`src/rtl/instruction_fetch.sv`:
```
// Instruction fetch front end: credit-limited sequential fetch, in-order prefetch queue, redirect flush.
// Optional perf counters (fetchCount, dropCount32, stallCycles) are enabled by defining FETCH_PERF_COUNTERS_EN.
module instruction_fetch #(
  parameter int ADDR_WIDTH = 32,
  parameter int QUEUE_DEPTH = 4,
  parameter logic [ADDR_WIDTH-1:0] RESET_PC = '0
) (
  input  logic                  clk,
  input  logic                  reset,
  output logic                  memReqValid,
  input  logic                  memReqReady,
  output logic [ADDR_WIDTH-1:0] memReqAddr,
  input  logic                  memRespValid,
  input  logic [63:0]           memRespData,
  input  logic                  redirectValid,
  input  logic [ADDR_WIDTH-1:0] redirectPc,
  input  logic                  decodeStall,
  output logic                  decodeEnable,
  output logic [63:0]           instructionData,
`ifdef FETCH_PERF_COUNTERS_EN
  output logic [31:0]           fetchCount,
  output logic [31:0]           dropCount32,
  output logic [31:0]           stallCycles,
`endif
  output logic [ADDR_WIDTH-1:0] instructionPc
);
  localparam int PW = (QUEUE_DEPTH > 1) ? $clog2(QUEUE_DEPTH) : 1;
  localparam int CW = PW + 1;

  logic [ADDR_WIDTH-1:0] fetch_pc_r, resp_pc_r, hold_pc_r, redirect_pc_s;
  logic [63:0]           q_data_r [QUEUE_DEPTH];
  logic [ADDR_WIDTH-1:0] q_pc_r   [QUEUE_DEPTH];
  logic [63:0]           hold_data_r;
  logic [PW-1:0]         wr_ptr_r, rd_ptr_r;
  logic [CW-1:0]         count_r, in_flight_r, drop_cnt_r;
  logic                  credit_s, req_fire_s, resp_ok_s, drop_s, push_s, pop_s, nonempty_s;

  assign redirect_pc_s = redirectPc & ~ADDR_WIDTH'(7);
  assign nonempty_s    = (count_r != {CW{1'b0}});
  // in-flight plus buffered never exceeds the queue, so a response can always be stored
  assign credit_s      = ((in_flight_r + count_r) < CW'(QUEUE_DEPTH));
  assign memReqValid   = !reset && credit_s && !redirectValid;
  assign memReqAddr    = fetch_pc_r;
  assign req_fire_s    = memReqValid && memReqReady;
  assign resp_ok_s     = memRespValid && (in_flight_r != {CW{1'b0}});
  assign drop_s        = resp_ok_s && (drop_cnt_r != {CW{1'b0}});
  assign push_s        = resp_ok_s && (drop_cnt_r == {CW{1'b0}}) && !redirectValid;
  assign decodeEnable  = nonempty_s && !redirectValid;
  assign pop_s         = decodeEnable && !decodeStall;
  assign instructionData = nonempty_s ? q_data_r[rd_ptr_r] : hold_data_r;
  assign instructionPc   = nonempty_s ? q_pc_r[rd_ptr_r]   : hold_pc_r;

  // Fetch/response bookkeeping and queue pointers
  always_ff @(posedge clk or posedge reset) begin
    if (reset) begin
      fetch_pc_r  <= RESET_PC;
      resp_pc_r   <= RESET_PC;
      wr_ptr_r    <= {PW{1'b0}};
      rd_ptr_r    <= {PW{1'b0}};
      count_r     <= {CW{1'b0}};
      in_flight_r <= {CW{1'b0}};
      drop_cnt_r  <= {CW{1'b0}};
    end else if (redirectValid) begin
      // every response still outstanding after this cycle belongs to the old stream
      fetch_pc_r  <= redirect_pc_s;
      resp_pc_r   <= redirect_pc_s;
      wr_ptr_r    <= {PW{1'b0}};
      rd_ptr_r    <= {PW{1'b0}};
      count_r     <= {CW{1'b0}};
      in_flight_r <= in_flight_r - CW'(resp_ok_s);
      drop_cnt_r  <= in_flight_r - CW'(resp_ok_s);
    end else begin
      if (req_fire_s) fetch_pc_r <= fetch_pc_r + ADDR_WIDTH'(8);
      else            fetch_pc_r <= fetch_pc_r;
      if (push_s) begin
        resp_pc_r <= resp_pc_r + ADDR_WIDTH'(8);
        wr_ptr_r  <= wr_ptr_r + PW'(1);
      end else begin
        resp_pc_r <= resp_pc_r;
        wr_ptr_r  <= wr_ptr_r;
      end
      if (pop_s) rd_ptr_r <= rd_ptr_r + PW'(1);
      else       rd_ptr_r <= rd_ptr_r;
      if (drop_s) drop_cnt_r <= drop_cnt_r - CW'(1);
      else        drop_cnt_r <= drop_cnt_r;
      count_r     <= count_r + CW'(push_s) - CW'(pop_s);
      in_flight_r <= in_flight_r + CW'(req_fire_s) - CW'(resp_ok_s);
    end
  end

  // Queue storage
  always_ff @(posedge clk) begin
    if (push_s) begin
      q_data_r[wr_ptr_r] <= memRespData;
      q_pc_r[wr_ptr_r]   <= resp_pc_r;
    end
  end

  // Last presented head, shown while the queue is empty
  always_ff @(posedge clk or posedge reset) begin
    if (reset) begin
      hold_data_r <= 64'd0;
      hold_pc_r   <= RESET_PC;
    end else if (nonempty_s) begin
      hold_data_r <= q_data_r[rd_ptr_r];
      hold_pc_r   <= q_pc_r[rd_ptr_r];
    end else begin
      hold_data_r <= hold_data_r;
      hold_pc_r   <= hold_pc_r;
    end
  end

`ifdef FETCH_PERF_COUNTERS_EN
  // Free-running perf counters; redirects do not clear them
  always_ff @(posedge clk or posedge reset) begin
    if (reset) begin
      fetchCount  <= 32'd0;
      dropCount32 <= 32'd0;
      stallCycles <= 32'd0;
    end else begin
      fetchCount  <= fetchCount + 32'(req_fire_s);
      dropCount32 <= dropCount32 + 32'(drop_s || (resp_ok_s && redirectValid));
      stallCycles <= stallCycles + 32'(decodeEnable && decodeStall);
    end
  end
`endif
endmodule

```
`config.mk`:
```
export PLATFORM = asap7
export DESIGN_NAME = instruction_fetch
export DESIGN_NICKNAME = d
export VERILOG_FILES = /design/src/rtl/instruction_fetch.sv
export SDC_FILE = /design/constraint.sdc
export NUM_CORES = 1
export LEC_CHECK = 0
export ABC_AREA = 0
export BUFFER_PORTS_ARGS = -buffer_cell BUFx4_ASAP7_75t_R
export CELL_PAD_IN_SITES_DETAIL_PLACEMENT = 2
export CELL_PAD_IN_SITES_GLOBAL_PLACEMENT = 2
export CORE_MARGIN = 1
export CORE_UTILIZATION = 41
export CORNER = TC
export DETAILED_ROUTE_END_ITERATION = 12
export GPL_TIMING_DRIVEN = 1
export PLACE_DENSITY = 0.82
export SETUP_SLACK_MARGIN = 50.0
export SLEW_MARGIN = 15
export SYNTH_ARGS = -nofsm -noshare
export SYNTH_HDL_FRONTEND = slang
export SYNTH_SLANG_ARGS = --single-unit
```
`constraint.sdc`:
```
# times in ps, capacitances in fF
create_clock -name clk -period 800 [get_ports clk]
set_clock_uncertainty 15 [all_clocks]
set_input_delay 80 -clock clk [delete_from_list [all_inputs] [get_ports clk]]
set_output_delay 80 -clock clk [all_outputs]
set_load 5 [all_outputs]
```
==> results of run 1 <==
==> report_power, final <==
group	switching, uW	total [uW]	internal, uW
sequential	148	1290	1140
clock	282	609	328
combinational	837	1540	698
total	1270	3430	2160
==> critical path, stage by stage (launching register included) <==
cell,delay [ps]
DFFASRHQNx1_ASAP7_75t_R,73
BUFx10_ASAP7_75t_R,54
BUFx6f_ASAP7_75t_R,100
NAND2x1_ASAP7_75t_R,44
OA211x2_ASAP7_75t_R,34
INVx1_ASAP7_75t_R,9
OA211x2_ASAP7_75t_R,36
AOI21x1_ASAP7_75t_R,21
BUFx4_ASAP7_75t_R,39
==> through the flow <==
stage	hold WS [ps]	instances	power (uW)	util [%]
detailed placement	36.73	3107	2844	44.29
global placement	36.18	3107	2815	44.29
CTS	0.08983	3250	3448	46.52
global route	0.1925	3257	3547	46.68
floorplan	35.06	2790	2440	-
finish	6.329	3257	3432	46.68
==> cells by family after synthesis <==
kind of cell | Yosys count | synth area share [%]
AO/OA/AOI/OAI | 852 | 24.53
AND/OR/NAND/NOR | 751 | 18.71
flip-flops | 539 | 47.85
buffers and inverters | 440 | 7.163
XOR/XNOR | 36 | 1.612
adder cells (fa/ha/maj) | 2 | 0.1137
other | 2 | 0.02437
==> state kept, by name, summed over array words and instances (netlist names) <==
register,count
memReqAddr,29
hold_data_r,64
hold_pc_r,32
rd_ptr_r,2
q_data_r,256
count_r,3
drop_cnt_r,3
wr_ptr_r,2
resp_pc_r,29
q_pc_r,116
in_flight_r,3
==> cells in the mapped netlist (2+ instances only) <==
cell type                count
XOR2x2_ASAP7_75t_R          23
OR2x2_ASAP7_75t_R           11
AOI211x1_ASAP7_75t_R         2
AND5x1_ASAP7_75t_R           4
OA21x2_ASAP7_75t_R          33
DFFASRHQNx1_ASAP7_75t_R    167
BUFx2_ASAP7_75t_R          188
AOI21x1_ASAP7_75t_R        182
OR4x1_ASAP7_75t_R           28
XNOR2x2_ASAP7_75t_R         12
OAI22x1_ASAP7_75t_R          2
INVx1_ASAP7_75t_R          234
AND4x1_ASAP7_75t_R           4
NOR2x1_ASAP7_75t_R         218
OR3x1_ASAP7_75t_R           34
AO21x1_ASAP7_75t_R         400
AO32x1_ASAP7_75t_R           9
BUFx4f_ASAP7_75t_R           3
NAND3x1_ASAP7_75t_R          3
BUFx3_ASAP7_75t_R           13
BUFx6f_ASAP7_75t_R           2
OAI21x1_ASAP7_75t_R         19
FAx1_ASAP7_75t_R             2
OA211x2_ASAP7_75t_R        190
NOR3x1_ASAP7_75t_R           2
DFFHQNx1_ASAP7_75t_R       372
AO221x1_ASAP7_75t_R          9
AND2x2_ASAP7_75t_R         275
OR5x1_ASAP7_75t_R           14
AND3x1_ASAP7_75t_R          19
NAND2x1_ASAP7_75t_R        137
==> area by class of cell <==
type	instances	area (um^2)	share of cell area, %
Inverter	234	10.32	2.544
Tap cell	273	7.961	1.962
Sequential cell	539	171.8	42.33
Tie cell	170	7.436	1.832
Multi-Input combinational cell	1641	161.4	39.78
Clock buffer	49	12.50	3.079
Clock inverter	7	0.5540	0.1365
Timing Repair Buffer	344	33.81	8.332
==> worst max path at each step <==
stage,start,to,slack [ps]
after floorplan,reset,memReqAddr[31],103
after CTS,rd_ptr_r[0],instructionData[43],153
final,rd_ptr_r[0],instructionData[39],44
after global routing,rd_ptr_r[0],instructionData[43],55
after detailed placement,rd_ptr_r[0],instructionData[20],267
after global placement,rd_ptr_r[0],instructionData[4],268
==> metal layers <==
metal | track usage [%] | wire length [um] | share of wire [%]
M6 | 0 | 0 | 0
M5 | 1.249 | 155 | 1.8
M2 | 24.36 | 3566 | 41
M4 | 2.077 | 580 | 6.7
M7 | 0 | 0 | 0
M3 | 22.15 | 4400 | 51
==> results by group, run 1 <==
Run status
  – Run status: complete, but fails checks
  – Violations in the final reports: slew limit

Logic synthesis
  – Seq cells post-synth: ~540
  – Number of synthesis warnings: 1
  – Post-synth design cell area: between 300 and 400 um^2
  – Post-synth top area cell: DFFHQNx1_ASAP7_75t_R
  – Most used flip-flop cell after synthesis: DFFHQNx1_ASAP7_75t_R
  – Synth cell types: 42
  – Average size of a mapped cell: roughly 0.14 um^2
  – Fraction of synthesis flops using an asynchronous set or reset pin: between 30% and 40%
  – Share of synthesized area occupied by flip-flops and latches: 47.85%
  – Area share of the largest cell type after synthesis: between 30% and 40%
  – Mapped Cells: around 2.6k
  – Top cells by area, synth: DFFHQNx1_ASAP7_75t_R, DFFASRHQNx1_ASAP7_75t_R, AO21x1_ASAP7_75t_R

Die
  – Floorplan Core Area: 869.3 um^2
  – Horiz. Die Dim: about 32 um
  – Number of top-level pins: 232
  – Floorplan die height: 31.59 um
  – Std cell rows: about 110
  – Initial cell density of the core: around 41%
  – Die ar.: ~1000 um^2

Clock network
  – Cell at the root of the clock tree: BUFx8_ASAP7_75t_R
  – Clock slew at the register clock pins of the worst setup and hold paths: around 18 ps
  – CTS H-Tree Depth: 1
  – Clk sinks: approximately 540
  – Largest buffer count on any clock path: 3
  – CTS resizes: 0
  – Worst-Skew Late Latency: roughly 100 ps
  – Post CTS Setup Buffer Count: 0
  – TritonCTS Buffers: 30
  – Hold-fix buffers, CTS: 87
  – CTS tree: built

Drt
  – Average wire per standard cell: about 2.7 um
  – Vias: 24.55k
  – Ratio of routed vias to standard cells: 7.536
  – Final WL: 8703 um
  – Antenna-violating nets left: 0
  – DRC violation total after the first TritonRoute iteration: between 500 and 600
  – First-pass iteration count of the detailed router: 4
  – # DRC: 0

Placed design
  – Post-detail-place hpwl: about 5300 um
  – IO Port Bufs: about 230
  – Instance area after placement: a little under 400 um^2
  – Post-Place Worst Slack: around 270 ps
  – Final weighted congestion in routability-driven placement: approximately 0.53

Worst setup path
  – Kind of critical path: reg -> out
  – Worst R2R Setup Slack: around 240 ps
  – R2R cell count: 7
  – Worst Setup Start Kind: register
  – Critical path data arrival time: between 600 and 700 ps
  – Endpoint type of the worst setup path: output pin
  – Critical Path Fanout Max: between 150 and 200
  – Reg-to-reg critical path endpoint: hold_data_r[39]
  – Critical path required time: approximately 710 ps
  – Launch instance of the worst register-to-register path: rd_ptr_r[0]

Hold path
  – End of the worst hold path: resp_pc_r[26]
  – Hold Path Depth: 3
  – Min-Delay Startpoint: redirectPc[26]
  – Classification of the worst-slack hold path: in -> reg

Timing
  – Aggregate negative setup slack: 0 ps
  – Worst rel slew slack: -5.139%
  – Final Max Tran Viols: 35
  – Period utilisation layout: between 90% and 100%
  – Number of failing setup endpoints in the final timing report: 0
  – Unrepaired setup endpoints after global routing: no
  – Final period demand of the worst path: ~760 ps
  – Least setup slack across all paths after layout: ~44 ps
  – Worst slew pin tran: around 340 ps
  – Number of hold violations in the final report: 0
  – Achievable Freq: 1322 MHz

Flow run
  – # Max-Cap Violations: 0

Final layout
  – Fill cells: between 5k and 6k
  – Number of antenna repair diodes: 0
  – Most frequent cells in the layout: AO21x1_ASAP7_75t_R, DFFHQNx1_ASAP7_75t_R, AND2x2_ASAP7_75t_R
  – Net count reported at finish: 3064
  – Synth-to-Final Area Change: 13.03%
  – Most common cell after layout, fill and taps aside: AO21x1_ASAP7_75t_R
  – Final standard cell area without fillers: between 400 and 500 um^2
  – Layout cell share with drive strength beyond 1: a little under a third

Power
  – Worst IR drop on VDD: 3.524 mV
  – Power per cell area: approximately 8500 mW/mm^2
  – Leakage power of the design: 0.3534 uW

GRT
  – Global-route wire length before repair: 13430 um
  – Overflow after GRT: 0
  – Vias in the first global route: 24.86k
  – Total routing resource utilization after global routing: 10.30%
  – Maximum number of pins on one net before global-route repair: around 170
Note: power is estimated with default switching activity, not from simulation.
==> inputs of run 2 (changes only) <==
==> constraint.sdc (replaced) <==
# times in ps, capacitances in fF
create_clock -name clk -period 790 [get_ports clk]
set_clock_uncertainty 15 [all_clocks]
set_input_delay 79 -clock clk [delete_from_list [all_inputs] [get_ports clk]]
set_output_delay 79 -clock clk [all_outputs]
set_load 5 [all_outputs]
==> results by group, run 2 (synthesized netlist as in run 1, its figures left out) <==
Drt
  – # DRC: 0
  – Vias: approximately 25k
  – Antenna-violating nets left: 0
  – DRC violation total after the first TritonRoute iteration: 512
  – First-pass iteration count of the detailed router: 4
  – Final WL: between 8000 and 9000 um
  – Average wire per standard cell: approximately 2.7 um
  – Ratio of routed vias to standard cells: between 7 and 8

Clock network
  – CTS tree: built
  – Post CTS Setup Buffer Count: 0
  – TritonCTS Buffers: 30
  – Clk sinks: roughly 540
  – Cell at the root of the clock tree: BUFx8_ASAP7_75t_R
  – Clock slew at the register clock pins of the worst setup and hold paths: roughly 18 ps
  – Worst-Skew Late Latency: ~110 ps
  – CTS H-Tree Depth: 1
  – Largest buffer count on any clock path: 3

Worst setup path
  – Critical path required time: about 700 ps
  – Launch instance of the worst register-to-register path: in_flight_r[1]
  – Endpoint type of the worst setup path: output pin
  – Kind of critical path: reg -> out
  – Critical Path Fanout Max: between 150 and 200
  – Critical path data arrival time: approximately 550 ps
  – Worst Setup Start Kind: register
  – Launch point of the worst path: rd_ptr_r[0]

Die
  – Initial cell density of the core: 41.30%
  – Floorplan Core Area: 869.3 um^2
  – Horiz. Die Dim: approximately 32 um
  – Number of top-level pins: 232
  – Floorplan die height: around 32 um
  – Std cell rows: ~110
  – Die ar.: ~1000 um^2

Timing
  – Number of hold violations in the final report: 0
  – Aggregate negative setup slack: 0 ps
  – Achievable Freq: between 1500 and 2000 MHz
  – Unrepaired setup endpoints after global routing: no
  – Worst rel slew slack: less than 1%
  – Final Max Tran Viols: 0
  – Final period demand of the worst path: between 600 and 700 ps
  – Worst slew pin tran: between 300 and 400 ps
  – Number of failing setup endpoints in the final timing report: 0
  – Period utilisation layout: between 80% and 90%

Final layout
  – Net count reported at finish: 3072
  – Number of flip-flops under the largest register name: roughly 260
  – Regs by FF count: q_data_r (256), q_pc_r (116), hold_data_r (64)
  – Layout cell share with drive strength beyond 1: between 30% and 40%
  – Most frequent cells in the layout: AO21x1_ASAP7_75t_R, DFFHQNx1_ASAP7_75t_R, AND2x2_ASAP7_75t_R
  – Number of antenna repair diodes: 0
  – Reg with most FFs: q_data_r
  – Synth-to-Final Area Change: 13.09%
  – Most common cell after layout, fill and taps aside: AO21x1_ASAP7_75t_R

Run status
  – Run status: completed

Power
  – Power per cell area: between 8000 and 9000 mW/mm^2
  – Total power draw: between 3000 and 4000 uW
  – Leakage power of the design: between 0.3 and 0.4 uW
  – Worst IR drop on VDD: between 3 and 4 mV

Placed design
  – Post-detail-place hpwl: 5328 um
  – IO Port Bufs: around 230
  – Final weighted congestion in routability-driven placement: 0.5367

Hold path
  – Classification of the worst-slack hold path: in -> reg
  – Min-Delay Startpoint: redirectPc[29]

Flow run
  – # Max-Cap Violations: 0

GRT
  – Global-route wire length before repair: ~14000 um
  – Global routing M3 resource utilization: 22.70%
  – Vias in the first global route: between 20k and 25k
  – Total routing resource utilization after global routing: 10.45%
  – M4 Resource Use GR: 1.839%
  – M2 Resource Use GR: 24.71%
  – Maximum number of pins on one net before global-route repair: roughly 190
  – Routing layer with the top usage in global route: M2
  – Overflow after GRT: 0
run 2: cell count changes in the layout (fill, tap and decap cells not counted):
cell / change
INVx2_ASAP7_75t_R: -1
BUFx5_ASAP7_75t_R: +1
BUFx10_ASAP7_75t_R: +2
INVx3_ASAP7_75t_R: +1
BUFx8_ASAP7_75t_R: -1
BUFx3_ASAP7_75t_R: -5
INVx5_ASAP7_75t_R: +2
INVx4_ASAP7_75t_R: -2
BUFx4f_ASAP7_75t_R: -2
BUFx2_ASAP7_75t_R: +13
BUFx24_ASAP7_75t_R: -1
run 2: worst max-delay path, cell delays in order, from the launching register on:
cell and delay (ps):
DFFASRHQNx1_ASAP7_75t_R 74, BUFx6f_ASAP7_75t_R 41, BUFx10_ASAP7_75t_R 77, NAND2x1_ASAP7_75t_R 45
OA211x2_ASAP7_75t_R 35, INVx1_ASAP7_75t_R 9, OA211x2_ASAP7_75t_R 37, AOI21x1_ASAP7_75t_R 22
BUFx4_ASAP7_75t_R 40
run 2: report_power, final:
group          internal [uW]  switching (uW)  total (uW)
Combinational            698             852        1550
Sequential              1150             150        1300
Clock                    324             288         612
run 2: per-layer routing:
metal	vias to the layer above	wire length [um]
M5	2	152
M6	0	0
M1	9225	-
M4	161	588
M7	-	0
M3	1006	4471
M2	14320	3597
run 2: path summary, 6_finish.rpt:
check	endpoint	slack, ps	cells past startpoint
hold reg to reg	q_pc_r[2][10]	36	1
setup / recovery	instructionPc[25]	147	8
setup reg to reg	in_flight_r[2]	273	8
max in group asynchronous	resp_pc_r[6]	575	5
hold / removal	resp_pc_r[29]	7	4
min in group asynchronous	in_flight_r[0]	22	4
run 2: final cells by class:
cell class	count	area (um^2)
fillers	5349	463.3
flip-flops and latches	539	171.8
multi-input cells	1641	161.4
repair buffers	352	34.32
clock buffers	48	12.17
inverters	234	10.32
well taps	273	7.961
tie cells	170	7.436
clock inverters	7	0.5978
run 2: repair_timing:
action                                  in CTS  in global routing
hold buffers                               100                  3
endpoints found under the setup margin       0                  0
resized for setup                            0                  0
hold endpoints to repair                   265                  6
run 2: metrics by stage:
stage	utilization, %	instances	hold slack (ps)	area [um^2]	setup WS [ps]
after CTS	46.58	3259	0.2963	404.9	161.7
final	46.71	3264	7.101	406.0	146.7
after detailed placement	44.27	3104	36.74	384.9	228.2
after global placement	44.27	3104	36.16	384.9	235.0
after floorplan	-	2790	35.06	366.4	94.19
after global routing	46.71	3264	0.6684	406.0	115.9
==> inputs of run 3 (changes only) <==
==> constraint.sdc (replaced) <==
# times in ps, capacitances in fF
create_clock -name clk -period 650 [get_ports clk]
set_clock_uncertainty 15 [all_clocks]
set_input_delay 65 -clock clk [delete_from_list [all_inputs] [get_ports clk]]
set_output_delay 65 -clock clk [all_outputs]
set_load 5 [all_outputs]
==> results by group, run 3 (synthesized netlist as in run 1, its figures left out) <==
Run status
  – Run status: complete, but fails checks
  – Violations in the final reports: slew limit

Final layout
  – Regs by FF count: q_data_r (256), q_pc_r (116), hold_data_r (64)
  – Layout cell share with drive strength beyond 1: between 30% and 40%
  – Total area of multi-input combinational cells: approximately 160 um^2
  – Final standard cell area without fillers: about 420 um^2
  – Synth-to-Final Area Change: 15.61%
  – Most frequent cells in the layout: AO21x1_ASAP7_75t_R, DFFHQNx1_ASAP7_75t_R, AND2x2_ASAP7_75t_R
  – Register area: 171.8 um^2
  – Net count reported at finish: 3164
  – Fill cells: 5331
  – Most common cell after layout, fill and taps aside: AO21x1_ASAP7_75t_R
  – Reg with most FFs: q_data_r
  – Number of flip-flops under the largest register name: 256
  – Number of antenna repair diodes: 0
  – Number of non-filler instances in the completed layout: between 3k and 4k

Flow run
  – # Max-Cap Violations: 0

Placed design
  – Placed instance count: about 3.1k
  – IO Port Bufs: around 230
  – Instance area after placement: about 390 um^2
  – Post-detail-place hpwl: around 5300 um
  – Post-Place Worst Slack: roughly 190 ps
  – Final weighted congestion in routability-driven placement: between 0.5 and 0.6

Worst setup path
  – Critical Path Slowest Stage Cell: DFFASRHQNx1_ASAP7_75t_R
  – Slowest Stage Delay on Critical Path: between 70 and 80 ps
  – Endpoint type of the worst setup path: output pin
  – Launch instance of the worst register-to-register path: in_flight_r[1]
  – Kind of critical path: reg -> out
  – Critical Path Fanout Max: between 50 and 60
  – Worst Setup Start Kind: register
  – Cell-by-cell listing of the critical path: BUFx6f, BUFx24, BUFx24, NAND2x1, OA211x2, INVx1, OA211x2, AOI21x1, BUFx4
  – Reg-to-reg critical path endpoint: q_data_r[2][41]
  – R2R cell count: 6
  – Critical path required time: about 570 ps
  – Critical path data arrival time: around 500 ps
  – Worst R2R Setup Slack: around 140 ps
  – Crit path buf inv count: 5
  – CP delay by family, top: buffers and inverters

Power
  – Clock network power share: approximately 18%
  – Internal power: ~2700 uW
  – Relative contribution of combinational cells to total power: between 40% and 50%
  – Switching share of total power: roughly 37%
  – Power per cell area: a little over 10000 mW/mm^2
  – Worst IR drop on VDD: approximately 4.2 mV
  – Leakage power of the design: ~0.37 uW
  – Reg power frac: a little under two fifths
  – Net switching power figure: about 1600 uW

Timing
  – Worst slew pin tran: 328.8 ps
  – Number of hold violations in the final report: 0
  – Unrepaired setup endpoints after global routing: no
  – Worst rel slew slack: -2.758%
  – Final Max Tran Viols: 10
  – Number of failing setup endpoints in the final timing report: 0
  – Achievable Freq: around 1700 MHz
  – Period utilisation layout: around nine tenths
  – Least setup slack across all paths after layout: 66.05 ps
  – Final period demand of the worst path: just under 600 ps
  – Aggregate negative setup slack: 0 ps

Hold path
  – Classification of the worst-slack hold path: in -> reg
  – Hold Path Depth: 4
  – Min-Delay Startpoint: redirectPc[5]
  – End of the worst hold path: memReqAddr[5]

Clock network
  – TritonCTS Buffers: 30
  – CTS tree: built
  – Clk sinks: roughly 540
  – Clock slew at the register clock pins of the worst setup and hold paths: ~22 ps
  – Worst-Skew Late Latency: around 110 ps
  – Largest buffer count on any clock path: 3
  – CTS H-Tree Depth: 1
  – Cell at the root of the clock tree: BUFx8_ASAP7_75t_R

Die
  – Number of top-level pins: 232
  – Die ar.: 998.1 um^2
  – Initial cell density of the core: around two fifths
  – Horiz. Die Dim: between 30 and 40 um
  – Floorplan Core Area: about 870 um^2
  – Floorplan die height: roughly 32 um
  – Std cell rows: about 110

Drt
  – First-pass iteration count of the detailed router: 4
  – Average wire per standard cell: between 2 and 3 um
  – Vias: roughly 25k
  – # DRC: 0
  – Final WL: about 9000 um
  – Antenna-violating nets left: 0
  – DRC violation total after the first TritonRoute iteration: approximately 520
  – Ratio of routed vias to standard cells: 7.432

GRT
  – Total routing resource utilization after global routing: a little over a tenth
  – Global-route wire length before repair: 13760 um
  – Overflow after GRT: 0
  – Maximum number of pins on one net before global-route repair: ~160
  – Vias in the first global route: about 25k
[run 3: cell count changes in the layout (fill, tap and decap cells not counted), moves of 2 or more]
cell | before | now
BUFx2_ASAP7_75t_R | 106 | 185
BUFx24_ASAP7_75t_R | 2 | 8
BUFx6f_ASAP7_75t_R | 10 | 8
BUFx3_ASAP7_75t_R | 8 | 17
BUFx10_ASAP7_75t_R | 12 | 10
[run 3: layer usage]
| layer | vias to the layer above | wire length (um) | track usage [%] |
|---|---|---|---|
| M4 | 157 | 618 | 2.089 |
| M6 | 0 | 0 | 0 |
| M2 | 14380 | 3594 | 24.48 |
| M1 | 9412 | - | - |
| M7 | - | 0 | 0 |
| M3 | 996 | 4590 | 23.21 |
| M5 | 2 | 156 | 1.269 |
[run 3: worst min-delay path: cells and delay by family]
kind / cells / cell delay, ps
compound gates: 2 / 38
buf+inv: 2 / 39
[run 3: cell type report]
type                            instances  area share (%)
Inverter                              234           2.490
Timing Repair Buffer                  444           10.25
Tie cell                              170           1.791
Multi-Input combinational cell       1641           38.89
Clock buffer                           45           2.989
Tap cell                              273           1.918
Sequential cell                       539           41.38
Clock inverter                         11          0.2845
[run 3: worst max-delay path by stage]
stage	from	end	depth (start not counted)
4_1_cts	rd_ptr_r[0]	instructionData[54]	7
6_report	rd_ptr_r[0]	instructionPc[11]	9
3_3_place_gp	in_flight_r[1]	q_data_r[2][19]	5
3_5_place_dp	in_flight_r[1]	q_data_r[2][17]	6
5_1_grt	rd_ptr_r[0]	instructionPc[11]	9
2_1_floorplan	in_flight_r[1]	count_r[2]	11
[run 3: power groups by stage]
stage                     sequential, uW  combinational [uW]  clock [uW]
after floorplan                     1580                1420           0
after global placement              1610                1850           0
after detailed placement            1620                1880           0
after CTS                           1590                1900         776
after global routing                1600                2000         801
final                               1590                1910         767
[run 3: through the flow]
step | hold slack (ps) | total power (uW) | utilization [%]
3_5_place_dp | 36.87 | 3495 | 44.39
3_3_place_gp | 36.15 | 3458 | 44.39
6_report | 5.218 | 4258 | 47.75
5_1_grt | 0.07958 | 4396 | 47.75
4_1_cts | 0.3365 | 4268 | 47.48
2_1_floorplan | 35.06 | 3001 | -
[run 3: repair_timing]
item	4_1_cts	5_1_grt
hold endpoints to repair	360	2
gates resized for setup	0	2
setup buffers	0	4
endpoints found under the setup margin	0	34
hold buffers	182	2
